**config.mk**
```make
export PLATFORM = ihp-sg13g2
export DESIGN_NAME = wb_commit_arbiter_flat
export DESIGN_NICKNAME = d
export VERILOG_FILES = /design/src/rtl/wb_commit_if.sv /design/src/rtl/wb_commit_arbiter.sv /design/src/flat_wrapper.sv
export SDC_FILE = /design/constraint.sdc
export NUM_CORES = 1
export LEC_CHECK = 0
export BUFFER_PORTS_ARGS = -buffer_cell sg13g2_buf_2
export CORE_ASPECT_RATIO = 1.1
export CORE_MARGIN = 18
export CORE_UTILIZATION = 56
export DETAILED_ROUTE_END_ITERATION = 12
export GPL_TIMING_DRIVEN = 0
export PLACE_DENSITY_LB_ADDON = 0.05
export SYNTH_ARGS = -nofsm -noshare
export SYNTH_HDL_FRONTEND = slang
export SYNTH_SLANG_ARGS = --single-unit
```
**constraint.sdc**
```tcl
create_clock -name clk -period 2.52 [get_ports clk]
set_input_delay 0.378 -clock clk [delete_from_list [all_inputs] [get_ports clk]]
set_output_delay 0.378 -clock clk [all_outputs]
set_load 0.03 [all_outputs]
```
**src/rtl/wb_commit_if.sv**
```systemverilog
// wb_commit_if: bundles the writeback-stage request, the MDU result
// handshake and the register-file / CSR / commit outputs of the
// end-of-pipeline commit arbiter.
//   master : producer side (writeback stage + MDU); drives requests,
//            observes ready signals and write/commit outputs.
//   slave  : the arbiter; accepts requests, drives ready signals and the
//            registered rf_* / csr_* / commit_* outputs.
interface wb_commit_if #(
    parameter int DW = 64
);
    // writeback stage
    logic          wb_valid;
    logic          wb_ready;
    logic [63:0]   wb_pc;
    logic          wb_skip;
    logic          wb_regwrite;
    logic [4:0]    wb_dst;
    logic [DW-1:0] wb_regdata;
    logic          wb_csrwrite;
    logic [11:0]   wb_csr_dst;
    logic [DW-1:0] wb_csrdata;
    // multi-cycle unit result
    logic          mdu_valid;
    logic          mdu_ready;
    logic [4:0]    mdu_dst;
    logic [DW-1:0] mdu_data;
    // register file write port
    logic          rf_we;
    logic [4:0]    rf_waddr;
    logic [DW-1:0] rf_wdata;
    // CSR write port
    logic          csr_we;
    logic [11:0]   csr_waddr;
    logic [DW-1:0] csr_wdata;
    // retire pulse
    logic          commit_valid;
    logic [63:0]   commit_pc;
    logic          commit_skip;

    modport master (
        output wb_valid, wb_pc, wb_skip, wb_regwrite, wb_dst, wb_regdata,
               wb_csrwrite, wb_csr_dst, wb_csrdata,
               mdu_valid, mdu_dst, mdu_data,
        input  wb_ready, mdu_ready,
               rf_we, rf_waddr, rf_wdata, csr_we, csr_waddr, csr_wdata,
               commit_valid, commit_pc, commit_skip
    );

    modport slave (
        input  wb_valid, wb_pc, wb_skip, wb_regwrite, wb_dst, wb_regdata,
               wb_csrwrite, wb_csr_dst, wb_csrdata,
               mdu_valid, mdu_dst, mdu_data,
        output wb_ready, mdu_ready,
               rf_we, rf_waddr, rf_wdata, csr_we, csr_waddr, csr_wdata,
               commit_valid, commit_pc, commit_skip
    );
endinterface

```
**src/rtl/wb_commit_arbiter.sv**
```systemverilog
// wb_commit_arbiter: owns the single integer register-file write port and
// the CSR write port. Each cycle the port goes either to the writeback
// instruction or to a one-entry buffered MDU result. The held result
// yields to pipeline writes for at most STARVE_LIMIT cycles, after which
// the pipeline is stalled for one cycle so the result can drain.
// Ports:
//   clk   : clock, all state on rising edge
//   reset : synchronous active-low reset
//   bus   : wb_commit_if.slave (wb_* request, mdu_* result, rf_*/csr_*/
//           commit_* registered outputs, wb_ready/mdu_ready combinational)
module wb_commit_arbiter #(
    parameter int STARVE_LIMIT = 4,
    parameter int DW           = 64
) (
    input  logic        clk,
    input  logic        reset,
    wb_commit_if.slave  bus
);
    localparam int CW = $clog2(STARVE_LIMIT + 1);
    localparam logic [CW-1:0] CNT_MAX = CW'(STARVE_LIMIT);

    typedef enum logic [1:0] {IDLE, HOLD, FORCE} arbState_e;

    arbState_e     state, stateNext;
    logic [CW-1:0] starveCnt, cntNext;
    logic [4:0]    holdDst;
    logic [DW-1:0] holdData;

    logic wNeed, pend, wbReady, drain, mduReady, wAccept, load, wWrite;
    logic pendNext;

    always_comb begin
        wNeed    = bus.wb_valid & bus.wb_regwrite & (bus.wb_dst != 5'd0);
        pend     = (state != IDLE);
        wbReady  = (state != FORCE);
        // In HOLD the pipeline wins only when it really needs the port;
        // any cycle it does not (bubble, no regwrite, x0) drains the MDU.
        drain    = (state == FORCE) | ((state == HOLD) & ~wNeed);
        mduReady = ~pend | drain;
        wAccept  = bus.wb_valid & wbReady;
        wWrite   = wAccept & wNeed;
        load     = bus.mdu_valid & mduReady;

        // Counter only advances while the held result is losing to W.
        cntNext = '0;
        if (pend && !drain)
            cntNext = (starveCnt == CNT_MAX) ? starveCnt : starveCnt + 1'b1;

        pendNext = load | (pend & ~drain);
        if (!pendNext)
            stateNext = IDLE;
        else if (cntNext == CNT_MAX)
            stateNext = FORCE;
        else
            stateNext = HOLD;
    end

    assign bus.wb_ready  = wbReady;
    assign bus.mdu_ready = mduReady;

    always_ff @(posedge clk) begin
        if (!reset) begin
            state            <= IDLE;
            starveCnt        <= '0;
            holdDst          <= '0;
            holdData         <= '0;
            bus.rf_we        <= 1'b0;
            bus.rf_waddr     <= '0;
            bus.rf_wdata     <= '0;
            bus.csr_we       <= 1'b0;
            bus.csr_waddr    <= '0;
            bus.csr_wdata    <= '0;
            bus.commit_valid <= 1'b0;
            bus.commit_pc    <= '0;
            bus.commit_skip  <= 1'b0;
        end else begin
            state     <= stateNext;
            starveCnt <= cntNext;
            if (load) begin
                holdDst  <= bus.mdu_dst;
                holdData <= bus.mdu_data;
            end

            // drain and wWrite are mutually exclusive by construction.
            bus.rf_we <= wWrite | drain;
            if (drain) begin
                bus.rf_waddr <= holdDst;
                bus.rf_wdata <= holdData;
            end else if (wWrite) begin
                bus.rf_waddr <= bus.wb_dst;
                bus.rf_wdata <= bus.wb_regdata;
            end

            bus.csr_we <= wAccept & bus.wb_csrwrite;
            if (wAccept && bus.wb_csrwrite) begin
                bus.csr_waddr <= bus.wb_csr_dst;
                bus.csr_wdata <= bus.wb_csrdata;
            end

            bus.commit_valid <= wAccept;
            if (wAccept) begin
                bus.commit_pc   <= bus.wb_pc;
                bus.commit_skip <= bus.wb_skip;
            end
        end
    end
endmodule

```
**src/flat_wrapper.sv**
```systemverilog
// flat-port wrapper written by rule: the top's interface ports become plain ports
module wb_commit_arbiter_flat 
#(
    parameter int STARVE_LIMIT = 4,
    parameter int DW           = 64
)
  (clk, reset, bus_wb_valid, bus_wb_pc, bus_wb_skip, bus_wb_regwrite, bus_wb_dst, bus_wb_regdata, bus_wb_csrwrite, bus_wb_csr_dst, bus_wb_csrdata, bus_mdu_valid, bus_mdu_dst, bus_mdu_data, bus_wb_ready, bus_mdu_ready, bus_rf_we, bus_rf_waddr, bus_rf_wdata, bus_csr_we, bus_csr_waddr, bus_csr_wdata, bus_commit_valid, bus_commit_pc, bus_commit_skip);
  wb_commit_if #(.DW(DW)) bus_i ();
  input  logic clk;
  input  logic reset;
  input wire logic [$bits(bus_i.wb_valid)-1:0] bus_wb_valid;
  input wire logic [$bits(bus_i.wb_pc)-1:0] bus_wb_pc;
  input wire logic [$bits(bus_i.wb_skip)-1:0] bus_wb_skip;
  input wire logic [$bits(bus_i.wb_regwrite)-1:0] bus_wb_regwrite;
  input wire logic [$bits(bus_i.wb_dst)-1:0] bus_wb_dst;
  input wire logic [$bits(bus_i.wb_regdata)-1:0] bus_wb_regdata;
  input wire logic [$bits(bus_i.wb_csrwrite)-1:0] bus_wb_csrwrite;
  input wire logic [$bits(bus_i.wb_csr_dst)-1:0] bus_wb_csr_dst;
  input wire logic [$bits(bus_i.wb_csrdata)-1:0] bus_wb_csrdata;
  input wire logic [$bits(bus_i.mdu_valid)-1:0] bus_mdu_valid;
  input wire logic [$bits(bus_i.mdu_dst)-1:0] bus_mdu_dst;
  input wire logic [$bits(bus_i.mdu_data)-1:0] bus_mdu_data;
  output wire logic [$bits(bus_i.wb_ready)-1:0] bus_wb_ready;
  output wire logic [$bits(bus_i.mdu_ready)-1:0] bus_mdu_ready;
  output wire logic [$bits(bus_i.rf_we)-1:0] bus_rf_we;
  output wire logic [$bits(bus_i.rf_waddr)-1:0] bus_rf_waddr;
  output wire logic [$bits(bus_i.rf_wdata)-1:0] bus_rf_wdata;
  output wire logic [$bits(bus_i.csr_we)-1:0] bus_csr_we;
  output wire logic [$bits(bus_i.csr_waddr)-1:0] bus_csr_waddr;
  output wire logic [$bits(bus_i.csr_wdata)-1:0] bus_csr_wdata;
  output wire logic [$bits(bus_i.commit_valid)-1:0] bus_commit_valid;
  output wire logic [$bits(bus_i.commit_pc)-1:0] bus_commit_pc;
  output wire logic [$bits(bus_i.commit_skip)-1:0] bus_commit_skip;
  assign bus_i.wb_valid = bus_wb_valid;
  assign bus_i.wb_pc = bus_wb_pc;
  assign bus_i.wb_skip = bus_wb_skip;
  assign bus_i.wb_regwrite = bus_wb_regwrite;
  assign bus_i.wb_dst = bus_wb_dst;
  assign bus_i.wb_regdata = bus_wb_regdata;
  assign bus_i.wb_csrwrite = bus_wb_csrwrite;
  assign bus_i.wb_csr_dst = bus_wb_csr_dst;
  assign bus_i.wb_csrdata = bus_wb_csrdata;
  assign bus_i.mdu_valid = bus_mdu_valid;
  assign bus_i.mdu_dst = bus_mdu_dst;
  assign bus_i.mdu_data = bus_mdu_data;
  assign bus_wb_ready = bus_i.wb_ready;
  assign bus_mdu_ready = bus_i.mdu_ready;
  assign bus_rf_we = bus_i.rf_we;
  assign bus_rf_waddr = bus_i.rf_waddr;
  assign bus_rf_wdata = bus_i.rf_wdata;
  assign bus_csr_we = bus_i.csr_we;
  assign bus_csr_waddr = bus_i.csr_waddr;
  assign bus_csr_wdata = bus_i.csr_wdata;
  assign bus_commit_valid = bus_i.commit_valid;
  assign bus_commit_pc = bus_i.commit_pc;
  assign bus_commit_skip = bus_i.commit_skip;
  wb_commit_arbiter #(.STARVE_LIMIT(STARVE_LIMIT), .DW(DW)) u_core (.clk(clk), .reset(reset), .bus(bus_i));
endmodule
```
# [Word level (Yosys, flattened, before mapping)]
# Cells that the tools add are included.
[word_totals] reg_bits=287 inputBits=285 output_inout_bits=215 word_cells=48
[op_classes] add_sub_neg=1 eq_ne=5 muxes=7 bitwise_logic=15 n_reduce_logical=7
[op_table] cell="two-way mux 64 bit" n=2
[op_table] cell="two-way mux 5 bit" n=2
[op_table] cell="bitwise AND 1 bit" n=8
[op_table] cell="== test 3 bit, second input constant" n=2
[op_table] cell="two-way mux 3 bit" n=2
[op_table] cell="nonzero test 5 bit" n=1
[op_table] cell="OR 1 bit" n=4
[op_table] cell="nonzero test 2 bit" n=2
[op_table] cell="adder 3 x 1 -> 3 bit, second input constant" n=1
[op_table] cell="NOT 1 bit" n=3
[op_table] cell="== test 2 x 1 -> 1 bit, second input constant" n=1
[op_table] cell="== test 2 bit, second input constant" n=1
[op_table] cell="logical AND 1 bit" n=2
[op_table] cell="two-way mux 2 bit" n=1
[op_table] cell="!= test 2 bit, second input constant" n=1
[op_table] cell="AND reduction 2 bit" n=1
[op_table] cell="zero test 1 bit" n=1

# [Logic depth before layout (Yosys ltp)]
# Gate-level depths: netlist of run 1.
[logic_depth] depth_word=10 depth_mapped=8

# [Worst setup path after synthesis of run 1]
# Ideal clock, no wire load.
[synth_timing] kind="input-to-reg" from="input bus_wb_dst[0]" to="register u_core.holdData[15]" setup_ns=0.122 arrival_time_ns=1.158 t_required_ns=2.398 slack_ns=1.241 path_stages=8 n_path_buf=4 path_cell_list="nor3_2 > a221oi_1 > buf_4 > nor2b_2 > buf_8 > buf_16 > buf_16 > mux2_1"
[synth_between] elab_chain_len=7
[synth_rtl] element="start: declaration" line_no="flat_wrapper.sv:15" rtl="input wire logic [$bits(bus_i.wb_dst)-1:0] bus_wb_dst;"
[synth_rtl] element="nonzero test 5 bit" line_no="wb_commit_arbiter.sv:33" rtl="wNeed = bus.wb_valid & bus.wb_regwrite & (bus.wb_dst != 5'd0);"
[synth_rtl] element="bitwise AND 1 bit" line_no="wb_commit_arbiter.sv:33"
[synth_rtl] element="NOT 1 bit" line_no="wb_commit_arbiter.sv:38" rtl="drain = (state == FORCE) | ((state == HOLD) & ~wNeed);"
[synth_rtl] element="bitwise AND 1 bit" line_no="wb_commit_arbiter.sv:38"
[synth_rtl] element="OR 1 bit" line_no="wb_commit_arbiter.sv:38"
[synth_rtl] element="OR 1 bit" line_no="wb_commit_arbiter.sv:39" rtl="mduReady = ~pend | drain;"
[synth_rtl] element="bitwise AND 1 bit" line_no="wb_commit_arbiter.sv:42" rtl="load = bus.mdu_valid & mduReady;"
[synth_rtl] element="end signal: assignment" line_no="wb_commit_arbiter.sv:81" rtl="holdData <= bus.mdu_data;"
[synth_rtl] element="end: declaration" line_no="wb_commit_arbiter.sv:27" rtl="logic [DW-1:0] holdData;"
# No other way between the ends.
# A chain may end at the register's enable or synchronous reset.

# [Final worst setup path of run 1]
[layout_timing] from="register u_core.state[1]" to="register, netlist name u_core.bus.csr_wdata[61]"
[layout_between] elab_chain_len=3
[layout_rtl] element="start: declaration" line_no="wb_commit_arbiter.sv:24" rtl="arbState_e state, stateNext;"
[layout_rtl] element="start signal: assignment" line_no="wb_commit_arbiter.sv:77" rtl="state <= stateNext;"
[layout_rtl] element="!= test 2 bit" line_no="wb_commit_arbiter.sv:35" rtl="wbReady = (state != FORCE);"
[layout_rtl] element="bitwise AND 1 bit" line_no="wb_commit_arbiter.sv:40" rtl="wAccept = bus.wb_valid & wbReady;"
[layout_rtl] element="logical AND 1 bit" line_no="wb_commit_arbiter.sv:95" rtl="if (wAccept && bus.wb_csrwrite) begin"
# No other way between the ends.

==> results of run 1 <==
==> worst min-delay path by stage <==
stage / to / from / slack [ns]
CTS: u_core.bus.csr_wdata[11] / bus_wb_csrdata[11] / 0.22
detailed placement: u_core.bus.csr_wdata[63] / u_core.bus.csr_wdata[63] / 0.29
global route: u_core.bus.commit_pc[37] / bus_wb_pc[37] / 0.21
global placement: u_core.starveCnt[0] / u_core.starveCnt[0] / 0.28
finish: u_core.bus.commit_pc[14] / bus_wb_pc[14] / 0.24
floorplan: u_core.starveCnt[0] / u_core.starveCnt[0] / 0.27
==> through the flow <==
step | power, mW | instances | setup WS [ns] | hold slack, ns | cell area, um2
floorplan | 7.30 | 1713 | 1.24 | 0.271 | 26900
global placement | 7.75 | 2210 | 0.999 | 0.281 | 31400
detailed placement | 7.83 | 2314 | 0.413 | 0.285 | 32100
CTS | 11.7 | 2364 | 0.728 | 0.220 | 34100
global route | 12.0 | 2365 | 0.613 | 0.207 | 34200
finish | 11.7 | 2365 | 0.731 | 0.243 | 34200
==> critical path, delay by kind of cell, from the launching register on <==
kind / cells / cell delay (ns)
simple gates: 3 / 0.35
buf+inv: 6 / 0.97
flops: 1 / 0.22
compound gates: 1 / 0.11
==> cell usage after synthesis (5+ instances only) <==
cell / number
nor2_1: 68
a221oi_1: 68
buf_8: 16
nor2b_1: 5
a21oi_1: 145
o21ai_1: 6
mux2_1: 59
buf_4: 18
nand3_1: 79
buf_1: 48
nor3_1: 11
a21o_1: 66
buf_2: 27
dfrbpq_1: 287
mux2_2: 9
inv_1: 198
nand2_1: 217
and2_1: 76
==> layer usage <==
metal	vias up	wire [um]	share of wire, %	track usage (%)
Metal2	5847	33400	50	34.1
Metal3	348	30100	45	22.3
Metal1	6511	-	-	-
Metal4	8	3090	4.6	0.675
Metal5	-	32	0.048	0
==> cell families after synthesis <==
group | share of synthesized area (%)
AO/OA/AOI/OAI | 13.0
XOR/XNOR | 0.0586
buffers and inverters | 9.72
flip-flops | 56.7
multiplexers | 5.05
other | 0.0293
AND/OR/NAND/NOR | 15.4
==> area by class of cell <==
class                   instances  area [um2]
flip-flops and latches        287       14100
fillers                      1945        9730
multi-input cells             829        8300
repair buffers                602        5270
tie cells                     287        2080
clock buffers                  49        2030
plain buffers                 111        1320
inverters                     199        1090
clock inverters                 1        5.44
==> sequential cells by signal, indices dropped and copies added, names as in the netlist <==
register,cells
u_core.bus.rf_wdata,64
u_core.bus.rf_waddr,5
u_core.bus.commit_valid,1
u_core.bus.csr_wdata,64
u_core.state,2
u_core.holdDst,5
u_core.bus.csr_waddr,12
u_core.holdData,64
u_core.bus.commit_skip,1
u_core.starveCnt,3
u_core.bus.commit_pc,64
u_core.bus.csr_we,1
u_core.bus.rf_we,1
==> power breakdown <==
group	switching (mW)	internal, mW
sequential	0.0780	6.50
clock	1.34	2.56
combinational	0.725	0.499
total	2.14	9.56
==> run summary, run 1 <==
reg2reg end: u_core.bus.csr_wdata[61]
most common cell after layout, fill and taps aside: buf_2
Crit. Startpoint: u_core.state[1]
period utilization: 71.0%
crit path capture type: register
share of the synthesized area in the top cell type: 56.7%
FP Rows: 58
clock buffer depth: 3
DR WL/cell: 28.2 um
Vias: 12700
Sum Neg Setup Slack: 0 ns
fraction of layout cells with a size suffix above 1: 26.5%
Slew Viols, Final: 0
static leakage: 836 nW
initial antenna violation count: 0
Worst path max stage delay: 0.26 ns
Via-to-Cell Ratio: 5.38
post-layout util: 77.8%
buffers added on ports: 497
placed wire-length estimate: 55100 um
GR Overflow Total: 0
worst skew pair latency: 0.31 ns
Hold Crit Depth: 3
deepest level of the CTS H-tree: 3
die width: 237 um
global-route wire length before repair: 96400 um
Post-CTS Hold Buffers: 0
worst endpoint data arrival time: 1.95 ns
worst rel slew slack: 86.2%
reg-to-reg setup timing slack: 0.73 ns
top cells by area, synth: dfrbpq_1 (57%), nand2_1 (6.4%), a21oi_1 (5.3%)
largest area contributor in the netlist: dfrbpq_1
core area: 0.0439 mm2
Worst Clk Skew: 0.0101 ns
TritonCTS clock tree: done
# Post-CTS Setup Buffers: 0
Critical Path, Cell by Cell: nor2b_1 > inv_2 > and2_1 > buf_2 > buf_8 > buf_1 > buf_4 > buf_1 > nand3_1 > a21oi_1
number of distinct library cells after synthesis: 33
Setup crit end: u_core.bus.csr_wdata[61]
GRT Overall Usage: 14.0%
CTS buffer count: 45
Worst R2R Start: u_core.state[1]
area growth from synthesis to layout: 37.9%
Achievable Freq: 559 MHz
clock sinks: 287
die area: 0.0607 mm2
Clock Tree Root: buf_8
Main synth FF type: dfrbpq_1
# Taps: 0
Worst Tran Pin Value: 0.347 ns
worst vdd ir: 7.42 mV
Synth Area per Inst: 17.4 um2
yosys warns: 1
cell mode on critical path: buf_1
DIE HEIGHT: 257 um
count of final setup violators: 0
Hold WC Path Type: in -> reg
CP Launch Type: register
PD cells: 343 mW/mm2
status: complete, no violations
register bit total from synthesis: 287
post-synthesis sequential area ratio: 56.7%
# IOs: 500
Post-Syn Area: 0.0248 mm2
final critical-path required period: 1.79 ns
Synth Instances: 1427
R2R depth: 10
Placer Congestion: 0.577
post_cts resized: 0
number of remaining DRC errors: 0
Fin. Hold Viols: 0
unrepaired setup endpoints after global routing: false
NumNets Final: 2647
number of global-route vias before repair: 13000
Worst Setup Path Type: reg -> reg
initial DRC count: 745
Worst-path clk slew: 0.03 ns
DRT antenna net count: 0
max_cap viols: 0
DRT Pass-1 Iters: 5
largest net degree at the start of global routing: 11
ANT cells: 0
CP max FO: 8
max-fanout violation count: 0
commonest cells after routing, fill and taps aside: buf_2 (524), dfrbpq_1 (287), tiehi (287)
drt total wl: 66600 um
CP required: 2.68 ns
Critical-path top delay cell: buf_1
Initial Util: 56.5%
Note: power is estimated with default switching activity, not from simulation.
==> run 2: changes to the inputs <==
- ABC_AREA: default -> 1
- CORE_UTILIZATION: 56 -> 52
- clock period: 2.52 -> 1.7 ns (I/O delays scaled with it)
==> run summary, run 2 <==
status: complete, no violations
area growth from synthesis to layout: 38.0%
Placer Congestion: 0.636
die width: 244 um
number of distinct library cells after synthesis: 25
DIE HEIGHT: 265 um
Worst Tran Pin Value: 0.287 ns
die area: 0.0648 mm2
# IOs: 500
initial antenna violation count: 0
Multi-input gate area: 0.00807 mm2
fraction of layout cells with a size suffix above 1: 25.0%
worst endpoint data arrival time: 1.80 ns
Clock Tree Root: buf_8
GR Overflow Total: 0
TritonCTS clock tree: done
period utilization: 94.6%
DR WL/cell: 26.1 um
Post-synth top cells: dfrbpq_1 (287), inv_1 (284), nand2_1 (270), nand3_1 (211), a21oi_1 (143)
CP Launch Type: input port
Worst Clk Skew: 0.00714 ns
# Taps: 0
top cells by area, synth: dfrbpq_1 (57%), nand2_1 (7.9%), nand3_1 (7.7%)
CP max FO: 8
clock buffer depth: 3
Worst-path clk slew: 0.03 ns
max-fanout violation count: 0
GRT Overall Usage: 13.2%
static leakage: 1000 nW
crit path capture type: register
global-route wire length before repair: 97000 um
NumNets Final: 2853
number of remaining DRC errors: 0
final critical-path required period: 1.61 ns
Global Route Metal4 Usage: 0.469%
core area: 0.0471 mm2
register bit total from synthesis: 287
busiest grt layer: Metal2
deepest level of the CTS H-tree: 3
worst rel slew slack: 88.6%
most common cell after layout, fill and taps aside: buf_2
unrepaired setup endpoints after global routing: false
number of global-route vias before repair: 13400
Via-to-Cell Ratio: 5.02
largest area contributor in the netlist: dfrbpq_1
drt total wl: 67000 um
Worst Setup Path Type: in -> reg
Metal2 usage: 32.5%
CTS buffer count: 45
worst skew pair latency: 0.31 ns
yosys warns: 1
DRT antenna net count: 0
Metal3 Track Usage GR: 20.9%
share of the synthesized area in the top cell type: 56.6%
Vias: 12900
Hold WC Path Type: in -> reg
final cell count without fillers: 2571
largest net degree at the start of global routing: 9
Sequential Area: 0.0141 mm2
Slew Viols, Final: 0
Fin. Hold Viols: 0
buffers added on ports: 497
Synth Area per Inst: 15.3 um2
Initial Util: 52.7%
Final Cell Area: 0.0343 mm2
FP Rows: 60
Post-Syn Area: 0.0248 mm2
initial DRC count: 698
CP required: 1.89 ns
Post-CTS Hold Buffers: 0
worst vdd ir: 11.2 mV
Main synth FF type: dfrbpq_1
reg-to-reg setup timing slack: 0.12 ns
fillcell total: 2350
commonest cells after routing, fill and taps aside: buf_2 (547), dfrbpq_1 (287), tiehi (287)
Synth Instances: 1627
ANT cells: 0
count of final setup violators: 0
clock sinks: 287
most frequent cell after synthesis: dfrbpq_1
placed wire-length estimate: 55200 um
max_cap viols: 0
PD cells: 514 mW/mm2
Placed Cells: 2521
DRT Pass-1 Iters: 5
post-synthesis sequential area ratio: 56.6%
Achievable Freq: 622 MHz
Placed Area: 0.0322 mm2
[run 2: logic make-up (layout without fill, tap and decap cells)]
kind of cell / Yosys count / count (layout) / synth area share [%]
AND/OR/NAND/NOR: 647 / 647 / 22.0
buffers and inverters: 405 / 1063 / 10.9
flip-flops: 287 / 287 / 56.6
AO/OA/AOI/OAI: 285 / 285 / 10.4
XOR/XNOR: 2 / 2 / 0.117
other: 1 / 287 / 0.0292
[run 2: path summary, 6_finish.rpt]
kind,from,end,cells after the start
worst max-delay path,bus_wb_valid,u_core.holdData[20],16
worst min-delay path,bus_wb_csrdata[37],u_core.bus.csr_wdata[37],3
worst max register to register,u_core.state[1],u_core.holdData[20],13
worst min register to register,u_core.bus.commit_pc[26],u_core.bus.commit_pc[26],2
[run 2: routing by layer]
layer / share of wire, % / routed length (um)
Metal5: 0 / 0
Metal4: 3.1 / 2110
Metal2: 52 / 35000
Metal3: 45 / 30000
[run 2: critical path: stages]
cell and delay [ns]:
buf_2 0.06, nand2_1 0.10, inv_1 0.08, nand2_2 0.09, nand2_2 0.04, nand2_2 0.05
buf_8 0.08, buf_2 0.13, nand2_2 0.05, buf_4 0.13, buf_8 0.08, buf_1 0.20
buf_16 0.13, buf_2 0.15, nand2_2 0.07, nor2b_2 0.09
[run 2: final cells by class]
cell class | count | area share, %
Buffer | 119 | 3.30
Clock inverter | 1 | 0.0159
Timing Repair Buffer | 608 | 15.6
Tie cell | 287 | 6.08
Sequential cell | 287 | 41.0
Clock buffer | 49 | 5.91
Inverter | 286 | 4.56
Multi-Input combinational cell | 934 | 23.5
[run 2: power breakdown]
group	internal, mW	switching (mW)	total (mW)
clock	3.80	2.03	5.83
sequential	9.70	0.128	9.82
combinational	0.752	1.20	1.95
total	14.2	3.36	17.6
[run 2: per-stage QoR]
step | setup WS, ns | hold WS, ns | util (%) | TNS [ns] | power (mW)
floorplan | 0.567 | 0.265 | - | 0 | 11.0
global placement | 0.327 | 0.275 | 66.6 | 0 | 11.7
detailed placement | -0.405 | 0.277 | 68.4 | -4.65 | 11.8
CTS | 0.00659 | 0.123 | 72.7 | 0 | 17.6
global route | 0.00407 | 0.110 | 72.7 | 0 | 18.1
finish | 0.0926 | 0.147 | 72.7 | 0 | 17.6
[run 2: what timing repair did]
action	CTS	global route
setup endpoints to repair	9	66
pin swaps	0	0
gates resized for setup	2	6
gates cloned	0	0
setup buffers	0	0
